<file path="config.mk">
export PLATFORM = asap7
export DESIGN_NAME = register_universal_nbit
export DESIGN_NICKNAME = d
export VERILOG_FILES = /design/src/rtl/register_universal_nbit_pkg.sv /design/src/rtl/register_universal_nbit_next.sv /design/src/rtl/register_universal_nbit.sv
export SDC_FILE = /design/constraint.sdc
export NUM_CORES = 1
export LEC_CHECK = 0
export ABC_CLOCK_PERIOD_IN_PS = 465
export BUFFER_PORTS_ARGS = -buffer_cell BUFx2_ASAP7_75t_R
export CAP_MARGIN = 20
export CORE_MARGIN = 1.2
export CORE_UTILIZATION = 42
export CORNER = TC
export DETAILED_ROUTE_END_ITERATION = 12
export PLACE_DENSITY = 0.63
export SLEW_MARGIN = 20
export SYNTH_ARGS = -nofsm -noshare
export SYNTH_HDL_FRONTEND = slang
export SYNTH_SLANG_ARGS = --single-unit
</file>
<file path="constraint.sdc">
# times in ps, capacitances in fF
create_clock -name clk -period 465 [get_ports clk]
set_input_delay 23.25 -clock clk [delete_from_list [all_inputs] [get_ports clk]]
set_output_delay 23.25 -clock clk [all_outputs]
set_load 3 [all_outputs]
</file>
<file path="src/rtl/register_universal_nbit_pkg.sv">
`default_nettype none
// ============================================================================
// Module      : register_universal_nbit_pkg
// Description : Operation encodings and helpers shared by the universal
//               register and the control unit that drives it.
// Revision    : 1.0 - initial release
// ============================================================================
package register_universal_nbit_pkg;

    localparam logic [2:0] OP_HOLD = 3'b000;
    localparam logic [2:0] OP_LOAD = 3'b001;
    localparam logic [2:0] OP_INC  = 3'b010;
    localparam logic [2:0] OP_DEC  = 3'b011;
    localparam logic [2:0] OP_SHL  = 3'b100;
    localparam logic [2:0] OP_SHR  = 3'b101;
    localparam logic [2:0] OP_ROL  = 3'b110;
    localparam logic [2:0] OP_ROR  = 3'b111;

    // Every encoding except HOLD rewrites the value, carry and zero flags.
    function automatic logic op_writes(input logic [2:0] op);
        return (op != OP_HOLD);
    endfunction

endpackage : register_universal_nbit_pkg
`default_nettype wire

</file>
<file path="src/rtl/register_universal_nbit_next.sv">
`default_nettype none
// ============================================================================
// Module      : register_universal_next
// Description : Purely combinational next-value / next-carry generator for
//               the universal register. HOLD returns the current value; the
//               top level decides whether the result is written at all.
// Revision    : 1.0 - initial release
// ============================================================================
module register_universal_next
    import register_universal_nbit_pkg::*;
#(
    parameter int N = 8
) (
    input  logic [2:0]   i_op,
    input  logic [N-1:0] i_value,
    input  logic [N-1:0] i_data,
    input  logic         i_serial,
    output logic [N-1:0] o_next_value,
    output logic         o_next_carry
);

    logic [N-1:0] w_shl;
    logic [N-1:0] w_shr;
    logic [N-1:0] w_rol;
    logic [N-1:0] w_ror;

    // A one-bit register has no "remaining" bits to move, so shifts collapse
    // to taking serial_in and rotates leave the bit where it is.
    generate
        if (N > 1) begin : g_wide
            assign w_shl = {i_value[N-2:0], i_serial};
            assign w_shr = {i_serial, i_value[N-1:1]};
            assign w_rol = {i_value[N-2:0], i_value[N-1]};
            assign w_ror = {i_value[0], i_value[N-1:1]};
        end else begin : g_narrow
            assign w_shl = i_serial;
            assign w_shr = i_serial;
            assign w_rol = i_value;
            assign w_ror = i_value;
        end
    endgenerate

    // Select the operation result and the bit that falls out of it.
    always_comb begin
        o_next_value = i_value;
        o_next_carry = 1'b0;
        case (i_op)
            OP_LOAD: begin
                o_next_value = i_data;
            end
            OP_INC: begin
                o_next_value = i_value + N'(1);
                o_next_carry = &i_value;
            end
            OP_DEC: begin
                o_next_value = i_value - N'(1);
                o_next_carry = ~|i_value;
            end
            OP_SHL: begin
                o_next_value = w_shl;
                o_next_carry = i_value[N-1];
            end
            OP_SHR: begin
                o_next_value = w_shr;
                o_next_carry = i_value[0];
            end
            OP_ROL: begin
                o_next_value = w_rol;
                o_next_carry = i_value[N-1];
            end
            OP_ROR: begin
                o_next_value = w_ror;
                o_next_carry = i_value[0];
            end
            default: begin
                o_next_value = i_value;
                o_next_carry = 1'b0;
            end
        endcase
    end

endmodule : register_universal_next
`default_nettype wire

</file>
<file path="src/rtl/register_universal_nbit.sv">
`default_nettype none
// ============================================================================
// Module      : register_universal_nbit
// Description : N-bit register with hold/load/inc/dec/shift/rotate operations
//               and registered carry and zero flags. All outputs are flops.
// Revision    : 1.0 - initial release
// ============================================================================
module register_universal_nbit
    import register_universal_nbit_pkg::*;
#(
    parameter int             N           = 8,
    parameter logic [N-1:0]   RESET_VALUE = '0
) (
    input  logic         clk,
    input  logic         reset,
    input  logic         clr,
    input  logic         en,
    input  logic [2:0]   op,
    input  logic [N-1:0] data_in,
    input  logic         serial_in,
    output logic [N-1:0] data_out,
    output logic         carry,
    output logic         zero
);

    logic [N-1:0] r_value;
    logic         r_carry;
    logic         r_zero;

    logic [N-1:0] w_next_value;
    logic         w_next_carry;

    register_universal_next #(
        .N (N)
    ) u_next (
        .i_op         (op),
        .i_value      (r_value),
        .i_data       (data_in),
        .i_serial     (serial_in),
        .o_next_value (w_next_value),
        .o_next_carry (w_next_carry)
    );

    // State update: reset > clr > enabled writing op > hold. Zero is derived
    // from the value being written so it is always coherent with data_out.
    always_ff @(posedge clk or posedge reset) begin
        if (reset) begin
            r_value <= RESET_VALUE;
            r_carry <= 1'b0;
            r_zero  <= (RESET_VALUE == '0);
        end else if (clr) begin
            r_value <= '0;
            r_carry <= 1'b0;
            r_zero  <= 1'b1;
        end else if (en && op_writes(op)) begin
            r_value <= w_next_value;
            r_carry <= w_next_carry;
            r_zero  <= (w_next_value == '0);
        end
    end

    assign data_out = r_value;
    assign carry    = r_carry;
    assign zero     = r_zero;

endmodule : register_universal_nbit
`default_nettype wire
</file>
==> impl_metrics.tcl, run 1 <==
set metrics [dict create \
    diodes 0 \
    cp_max_fo 7 \
    drv_slew 0 \
    yosys-top-cells-area "DFFASRHQNx1, AO21x1, OAI22x1" \
    rsz0062_at_grt "no" \
    worstPathArrival_ps 418 \
    grt_pass1_vias 1392 \
    areaGrowthSynthToFinish_pct 13.7 \
    wl_m4_um 48 \
    dieArea_um2 83.1 \
    status "finished, final reports clean" \
    cts-hold-fix-buffers 1 \
    final_area_um2 21.5 \
    cts_root_buffer "BUFx2" \
    dpl-instance-area_um2 21.1 \
    dr.pass1.iters 4 \
    start_util_pct 44.0 \
    clock_skew_ps 2.57 \
    fp.dieW_um 9.12 \
    cts_resized 0 \
    place_congestion 0.522 \
    ys_seq_area_share_pct 20.0 \
    synthCells 156 \
    yosysTopAreaCell "DFFASRHQNx1" \
    clock_latency_ps 40 \
    cts_buffer_depth 2 \
    m2_length_um 157 \
    tightest_slew_ps 111 \
    cts_tree "built" \
    num-nets-final 201 \
    htreeDepth 1 \
    synthDistinctLibCells 40 \
    grt_max_degree 20 \
    wl_um 404 \
    peakVddDrop_uv 634 \
    cts.sinks 10 \
    leakagePower_nw 15.3 \
    synth-seq-cells 10 \
    grtUsageTotal_pct 6.22 \
    grt-ovfl-total 0 \
    post-cts-setup-buffer-count 0 \
    finalSetupTns_ps 0 \
    dp_hpwl_um 322 \
    slew_headroom_pct 65.4 \
    hold_viol 0 \
    route.m3.wl_um 189 \
    ant_nets 0 \
    post-route-min-period_ps 381 \
    hold_path.class "primary input to asynchronous set/reset pin" \
    p_per_area_mw_per_mm2 4110 \
    crit_required_ps 502 \
    critPathLaunchType "flip-flop" \
    grt_pass1_wl_um 667 \
    drv_cap 0 \
    period_share_pct 82.0 \
    worst_hold_slack_ps 13.7 \
    vias 1588 \
    num_rows 24 \
    yosysMostFrequentCell "AO21x1" \
    synth_common_cells "AO21x1, INVx1, AND2x2, DFFASRHQNx1" \
    worstSetupPathType "flip-flop to flip-flop" \
    synth_area_um2 19.0 \
    die_y_um 9.12 \
    syn_avg_cell_area_um2 0.122 \
    postSynth.asyncResetShare_pct 100 \
    synth_flop_cell "DFFASRHQNx1" \
    ios 26 \
    setup_viol_count_final 0 \
    ys.warnings.count 1 \
    synth_top_area_share_pct 20.0 \
    core_um2 43.0 \
    cp-end-kind "flip-flop" \
    drtIter0Drc 41 \
    fmax_mhz 2620 \
    drive_gt1_share_pct 37.2 \
    post_drt_wl_per_cell_um 1.75 \
    rr_worst_depth 9 \
    clk_transition_reported_paths_ps 20 \
    drc_errors 0 \
    numCtsBuffers 3 \
    io_buffer_count 25 \
    vias_per_cell 6.87 \
]
[power by group]
group / switching [mW] / internal (mW) / total, mW / leakage [nW]
clock network: 0.00869 / 0.0137 / 0.0224 / 0.443
registers: 0.00460 / 0.0190 / 0.0236 / 1.53
logic: 0.0220 / 0.0205 / 0.0425 / 13.3
total: 0.0353 / 0.0533 / 0.0886 / 15.3
[cell usage in the layout (no fill, tap or decap), types with 2 or more instances in the layout]
| cell | instances |
|---|---|
| NOR2x1 | 5 |
| OR2x2 | 2 |
| AND4x2 | 2 |
| OR5x1 | 4 |
| DFFASRHQNx1 | 10 |
| AOI211x1 | 2 |
| NAND2x1 | 4 |
| OA21x2 | 8 |
| AOI21x1 | 5 |
| OR4x1 | 2 |
| OAI21x1 | 5 |
| BUFx2 | 29 |
| AO221x1 | 2 |
| INVx1 | 16 |
| AND4x1 | 5 |
| AND3x1 | 6 |
| OA211x2 | 3 |
| AND2x4 | 2 |
| TIEHIx1 | 10 |
| AND2x2 | 10 |
| INVx6 | 2 |
| AO32x1 | 2 |
| OR3x1 | 5 |
| AO21x1 | 17 |
| OAI22x1 | 8 |
| AO22x1 | 4 |
[critical path, cell delays in order (launching register included)]
cell and delay (ps):
DFFASRHQNx1 81, INVx1 35, FAx1 54, OR5x1 60, AOI21x1 17, AOI21x1 16
AO21x1 24, AO22x2 28, OA211x2 37, AO21x2 24
[cell families (layout without fill, tap and decap cells)]
logic type	Yosys count	in the layout	share of synthesized area, %
fa+ha+maj	1	1	1.08
flops	10	10	20.0
compound gates	60	60	37.0
xor+xnor	3	3	2.62
other cells	1	10	0.231
buf+inv	32	50	13.5
simple gates	49	49	25.5
[layout make-up]
| cell class | instances | area, um2 |
|---|---|---|
| tie cells | 10 | 0.437 |
| inverters | 19 | 0.991 |
| clock buffers | 4 | 0.394 |
| fillers | 236 | 21.5 |
| multi-input cells | 113 | 12.6 |
| well taps | 48 | 1.40 |
| flip-flops and latches | 10 | 3.79 |
| repair buffers | 27 | 1.98 |
[path summary, 6_finish.rpt]
path	from	end	slack, ps
setup / recovery	data_out[1]	zero	84
hold / removal	reset	data_out[2]	14
setup reg to reg	data_out[1]	zero	84
hold reg to reg	carry	carry	57
max in group asynchronous	reset	zero	405
min in group clk	en	zero	23
[flip-flops by register name, indices dropped and copies added (netlist names)]
name,cells
zero,1
data_out,8
carry,1
[per-layer routing]
layer,part of all wire (%),track usage [%]
M7,0,0
M6,0,0
M5,2.0,1.60
M4,12,2.14
M3,47,11.8
M2,39,14.6
[through the flow]
step                power [mW]  util, %  setup slack, ps  std cells
floorplan               0.0620        -             97.2        165
CTS                     0.0888     50.1             87.4        231
global placement        0.0662     49.0             77.7        226
global route            0.0922     50.1             69.8        231
detailed placement      0.0663     49.0             71.4        226
finish                  0.0886     50.1             83.7        231
Note: power is estimated with default switching activity, not from simulation.
==> run 2, diff against run 1 <==
--- a/config.mk
+++ b/config.mk
@@ -5,7 +5,7 @@
 export SDC_FILE = /design/constraint.sdc
 export NUM_CORES = 1
 export LEC_CHECK = 0
-export ABC_CLOCK_PERIOD_IN_PS = 465
+export ABC_CLOCK_PERIOD_IN_PS = 380
 export BUFFER_PORTS_ARGS = -buffer_cell BUFx2_ASAP7_75t_R
 export CAP_MARGIN = 20
 export CORE_MARGIN = 1.2
==> constraint.sdc (replaced) <==
# times in ps, capacitances in fF
create_clock -name clk -period 380 [get_ports clk]
set_input_delay 19 -clock clk [delete_from_list [all_inputs] [get_ports clk]]
set_output_delay 19 -clock clk [all_outputs]
set_load 3 [all_outputs]
==> run 2 against run 1 <==
Combinational power is 28% higher. Sequential power is 19% higher. Worst hold slack lost 1.5 ps. Via count increased by 0.57%. Clock-buffer cell count shrank 1. Cell count up 1.7%.
==> impl_metrics.tcl, run 2 (synthesized netlist as in run 1, its figures left out) <==
set metrics [dict create \
    status "finished, final reports clean" \
    drv_cap 0 \
    dpl-instance-area_um2 21.5 \
    wl_um 420 \
    grt_pass1_wl_um 693 \
    multiInputGateArea_um2 12.6 \
    slew_headroom_pct 65.6 \
    fill_cells 235 \
    drtIter0Drc 43 \
    crit_required_ps 415 \
    io_buffer_count 25 \
    setup_viol_count_final 0 \
    regToRegSetupSlack_ps 23 \
    num-nets-final 206 \
    leakagePower_nw 15.7 \
    place_congestion 0.539 \
    dp_hpwl_um 342 \
    num_rows 24 \
    crit_family "compound AO/OA/AOI/OAI gates" \
    ios 26 \
    period_share_pct 94.0 \
    final-seq-area_um2 3.79 \
    cts_root_buffer "BUFx2" \
    grt-ovfl-total 0 \
    rr_worst_depth 9 \
    peakVddDrop_uv 707 \
    critPathLaunchType "flip-flop" \
    rsz0062_at_grt "no" \
    startpoint "data_out[1]" \
    max_stage_delay_ps 63 \
    drv_slew 0 \
    die_y_um 9.12 \
    clock_skew_ps 2.25 \
    dp.cells 231 \
    cts.sinks 10 \
    hold_path.class "primary input to asynchronous set/reset pin" \
    grtUsageTotal_pct 6.59 \
    largest_register_ffs 8 \
    crit_chain "INVx1 -> FAx1 -> OR5x1 -> AOI21x1 -> AOI21x1 -> AO21x1 -> AO22x2 -> OA211x2 -> AO21x2" \
    hold_viol 0 \
    stdcell_count 235 \
    mostFrequentLayoutCells "BUFx2, AO21x1, INVx1" \
    core_um2 43.0 \
    finalPower_uw 100 \
    vias 1597 \
    htreeDepth 1 \
    post_drt_wl_per_cell_um 1.79 \
    ant_nets 0 \
    crit_top_cell "AOI21x1" \
    cp-end-kind "flip-flop" \
    fp.dieW_um 9.12 \
    crit_slowest_cell "DFFASRHQNx1" \
    finalSetupTns_ps 0 \
    cts_tree "built" \
    grt_max_degree 20 \
    final_area_um2 21.8 \
    numCtsBuffers 3 \
    cp_max_fo 7 \
    tightest_slew_ps 110 \
    worstPathArrival_ps 392 \
    clock_latency_ps 38 \
    final_common_cell "BUFx2" \
    dr.pass1.iters 3 \
    diodes 0 \
    fmax_mhz 2800 \
    p_per_area_mw_per_mm2 4590 \
    clk_transition_reported_paths_ps 17 \
    dieArea_um2 83.1 \
    regToRegStartpoint "data_out[1]" \
    worstSetupPathType "flip-flop to flip-flop" \
    post-route-min-period_ps 357 \
    grt_pass1_vias 1506 \
    cts_buffer_depth 2 \
    crit_buf_inv 1 \
    vias_per_cell 6.80 \
    start_util_pct 44.0 \
    drc_errors 0 \
    areaGrowthSynthToFinish_pct 15.1 \
    drive_gt1_share_pct 38.5 \
    post-cts-setup-buffer-count 0 \
    r2r_end "zero" \
]
run 2: changes by cell type in the layout (fill, tap and decap cells not counted), sizes merged:
cell  before  now
BUF       31   35
run 2: worst max-delay path by stage:
stage	end	slack, ps	depth (start not counted)
floorplan	zero	12	9
CTS	zero	23	9
detailed placement	zero	25	9
global placement	zero	27	9
finish	zero	23	9
global route	zero	10	9
run 2: area by class of cell:
cell class / count / share of cell area (%)
Sequential cell: 10 / 17.4
Inverter: 19 / 4.55
Multi-Input combinational cell: 113 / 57.6
Tap cell: 48 / 6.42
Tie cell: 10 / 2.01
Timing Repair Buffer: 32 / 11.1
Clock buffer: 3 / 1.00
run 2: routing by layer:
layer / global-route usage (%) / up-vias / wire length [um]
M6: 0 / 0 / 0
M7: 0 / - / 0
M4: 2.04 / 13 / 49
M2: 14.2 / 880 / 151
M3: 13.6 / 90 / 208
M5: 1.86 / 0 / 11
M1: - / 614 / -
run 2: repair_timing:
action                                 CTS  global route
setup endpoints to repair                0             0
resized for setup                        0             0
hold buffers                             1             0
endpoints found under the hold margin    9             0
run 2: power breakdown:
group | switching (mW) | total [mW] | internal, mW
sequential | 0.00482 | 0.0281 | 0.0233
clock | 0.00934 | 0.0175 | 0.00812
combinational | 0.0282 | 0.0545 | 0.0263
run 2: worst min-delay path, stage by stage:
cell and delay [ps]:
BUFx2 15, BUFx2 17, INVx1 34
run 2: stage by stage:
step	hold WS, ps	worst slack, ps	utilization, %
global placement	39.6	26.7	50.0
detailed placement	40.6	25.0	50.0
finish	12.1	22.6	50.7
floorplan	19.2	12.2	-
CTS	13.2	23.4	50.7
global route	13.8	10.4	50.7
==> run 3, diff against run 2 <==
--- a/config.mk
+++ b/config.mk
@@ -5,6 +5,7 @@
 export SDC_FILE = /design/constraint.sdc
 export NUM_CORES = 1
 export LEC_CHECK = 0
+export ABC_AREA = 1
 export ABC_CLOCK_PERIOD_IN_PS = 380
 export BUFFER_PORTS_ARGS = -buffer_cell BUFx2_ASAP7_75t_R
 export CAP_MARGIN = 20
@@ -12,6 +13,7 @@
 export CORE_UTILIZATION = 42
 export CORNER = TC
 export DETAILED_ROUTE_END_ITERATION = 12
+export GPL_ROUTABILITY_DRIVEN = 0
 export PLACE_DENSITY = 0.63
 export SLEW_MARGIN = 20
 export SYNTH_ARGS = -nofsm -noshare
==> run 3 against run 2 <==
Critical path type unchanged. Sequential power is 7.5% lower. Global-route usage grew 0.41 points. Sequential cell count unchanged. Sequential share of layout area is 1.4 points lower. Clock skew increased by 0.60 ps.
==> impl_metrics.tcl, run 3 <==
set metrics [dict create \
    status "finished, final reports clean" \
    crit_path_end "zero" \
    leakagePower_nw 17.7 \
    mostFrequentLayoutCells "BUFx2, NAND2x1, INVx1, AOI21x1, OAI21x1" \
    peakVddDrop_uv 942 \
    ios 26 \
    drive_gt1_share_pct 29.7 \
    crit_chain "NOR3x1 -> INVx1 -> AOI21x1 -> XOR2x2 -> OAI21x1 -> NAND2x1 -> NAND2x1 -> AOI21x1 -> NAND2x1 -> OAI21x1" \
    dp_hpwl_um 390 \
    drtIter0Drc 18 \
    startpoint "data_out[2]" \
    numCtsBuffers 3 \
    ys.warnings.count 1 \
    core_um2 46.7 \
    yosysTopAreaCell "DFFASRHQNx1" \
    vias 1669 \
    clock_skew_ps 2.86 \
    setup_viol_count_final 0 \
    p_per_area_mw_per_mm2 4080 \
    rr_worst_depth 10 \
    clk_transition_reported_paths_ps 20 \
    cp-end-kind "flip-flop" \
    wl_m4_um 62 \
    cts.sinks 10 \
    drv_slew 0 \
    worstPathArrival_ps 330 \
    vias_per_cell 6.62 \
    worst_hold_slack_ps 12.4 \
    drv_cap 0 \
    largest_register_ffs 8 \
    regToRegStartpoint "data_out[2]" \
    max_stage_delay_ps 92 \
    synthCells 172 \
    worstSetupPathType "flip-flop to flip-flop" \
    drc_errors 0 \
    critPathLaunchType "flip-flop" \
    period_share_pct 81.3 \
    crit_top_cell "NAND2x1" \
    route.m3.wl_um 246 \
    stdcell_count 252 \
    synthDistinctLibCells 38 \
    tightest_slew_ps 89.8 \
    yosysMostFrequentCell "NAND2x1" \
    grt_max_degree 15 \
    grtUsageTotal_pct 7.00 \
    m2_length_um 156 \
    clock_latency_ps 40 \
    post-route-min-period_ps 309 \
    synth_area_um2 20.6 \
    rsz0062_at_grt "no" \
    finalPower_uw 96.6 \
    postSynth.asyncResetShare_pct 100 \
    cp_max_fo 7 \
    cts_root_buffer "BUFx2" \
    ys_seq_area_share_pct 18.4 \
    hold_viol 0 \
    cts_buffer_depth 2 \
    regToRegSetupSlack_ps 71 \
    wl_um 477 \
    cts_resized 0 \
    num-nets-final 221 \
    diodes 0 \
    synth_flop_cell "DFFASRHQNx1" \
    final_common_cell "BUFx2" \
    synth_top_area_share_pct 18.4 \
    cts_tree "built" \
    dieArea_um2 88.3 \
    io_buffer_count 25 \
    post_drt_wl_per_cell_um 1.89 \
    grt_pass1_vias 1608 \
    r2r_end "zero" \
    num_rows 25 \
    areaGrowthSynthToFinish_pct 15.2 \
    fp.dieW_um 9.40 \
    crit_slowest_cell "DFFASRHQNx1" \
    yosys-top-cells-area "DFFASRHQNx1, NAND2x1, AOI21x1" \
    synth_common_cells "NAND2x1, INVx1, AOI21x1, OAI21x1, NOR2x1" \
    htreeDepth 1 \
    syn_avg_cell_area_um2 0.120 \
    synth-seq-cells 10 \
    grt-ovfl-total 0 \
    slew_headroom_pct 71.9 \
    fmax_mhz 3240 \
    crit_required_ps 401 \
    dp_slack_ps 61.6 \
    die_y_um 9.40 \
    final.setup.worst_slack_ps 71.2 \
    grt_pass1_wl_um 787 \
    dp.cells 248 \
    finalSetupTns_ps 0 \
    ant_nets 0 \
    hold_path.class "primary input to asynchronous set/reset pin" \
    start_util_pct 44.1 \
    dr.pass1.iters 4 \
]
==> run 3: cell count changes in the layout (fill, tap and decap cells not counted), sizes merged, moves of 7 or more <==
cell   before  now
NAND2       4   26
NOR2        5   12
XOR2        1   10
AO21       18    6
AND2       13    5
AOI21       5   12
OAI21       5   12
==> run 3: power breakdown <==
group / switching [mW] / internal (mW)
registers: 0.00342 / 0.0226
logic: 0.0319 / 0.0201
clock network: 0.0104 / 0.00813
==> run 3: layout make-up <==
cell class | instances | area (um2)
sequential | 10 | 3.79
fill | 275 | 23.0
inverter | 25 | 1.27
tap | 50 | 1.46
clock buffer | 3 | 0.219
multi-input combinational | 125 | 14.3
tie | 10 | 0.437
timing repair buffer | 29 | 2.16
==> run 3: how the worst min path moves through the flow <==
stage | startpoint | endpoint | slack [ps] | depth (start not counted)
finish | reset | data_out[3] | 12 | 3
global route | reset | data_out[2] | 14 | 3
floorplan | reset | carry | 19 | 1
global placement | reset | data_out[1] | 41 | 2
CTS | reset | data_out[0] | 14 | 3
detailed placement | reset | data_out[1] | 42 | 2
==> run 3: cells by family after synthesis <==
| kind of cell | share of synthesized area (%) |
|---|---|
| buffers and inverters | 11.6 |
| and+or+nand+nor | 33.2 |
| other | 0.213 |
| xor gates and xnor gates | 7.94 |
| DFF | 18.4 |
| AOI/OAI and AO/OA | 27.7 |
| adders and majority gates | 0.993 |
==> run 3: layer usage <==
metal  GRT usage [%]  part of all wire (%)  up-vias
M3              15.6                    52      125
M5              1.16                   2.3        0
M1                 -                     -      620
M6                 0                     0        0
M7                 0                     0        -
M4              2.36                    13       23
M2              14.4                    33      901
==> run 3: through the flow <==
step | instance area (um2) | utilization (%)
finish | 23.7 | 50.7
CTS | 23.7 | 50.7
global placement | 23.4 | 50.1
floorplan | 21.0 | -
detailed placement | 23.4 | 50.1
global route | 23.7 | 50.7
==> run 3: worst max-delay path: cells and delay by family, from the launching register on <==
family | cells | cell delay, ps
buffers and inverters | 1 | 18
xor gates and xnor gates | 1 | 42
AOI/OAI and AO/OA | 4 | 55
and+or+nand+nor | 4 | 81
DFF | 1 | 92
==> run 3: timing repair <==
action                    4_1_cts  5_1_grt
setup buffers                   0        0
hold endpoints to repair        9        0
hold buffers                    1        0
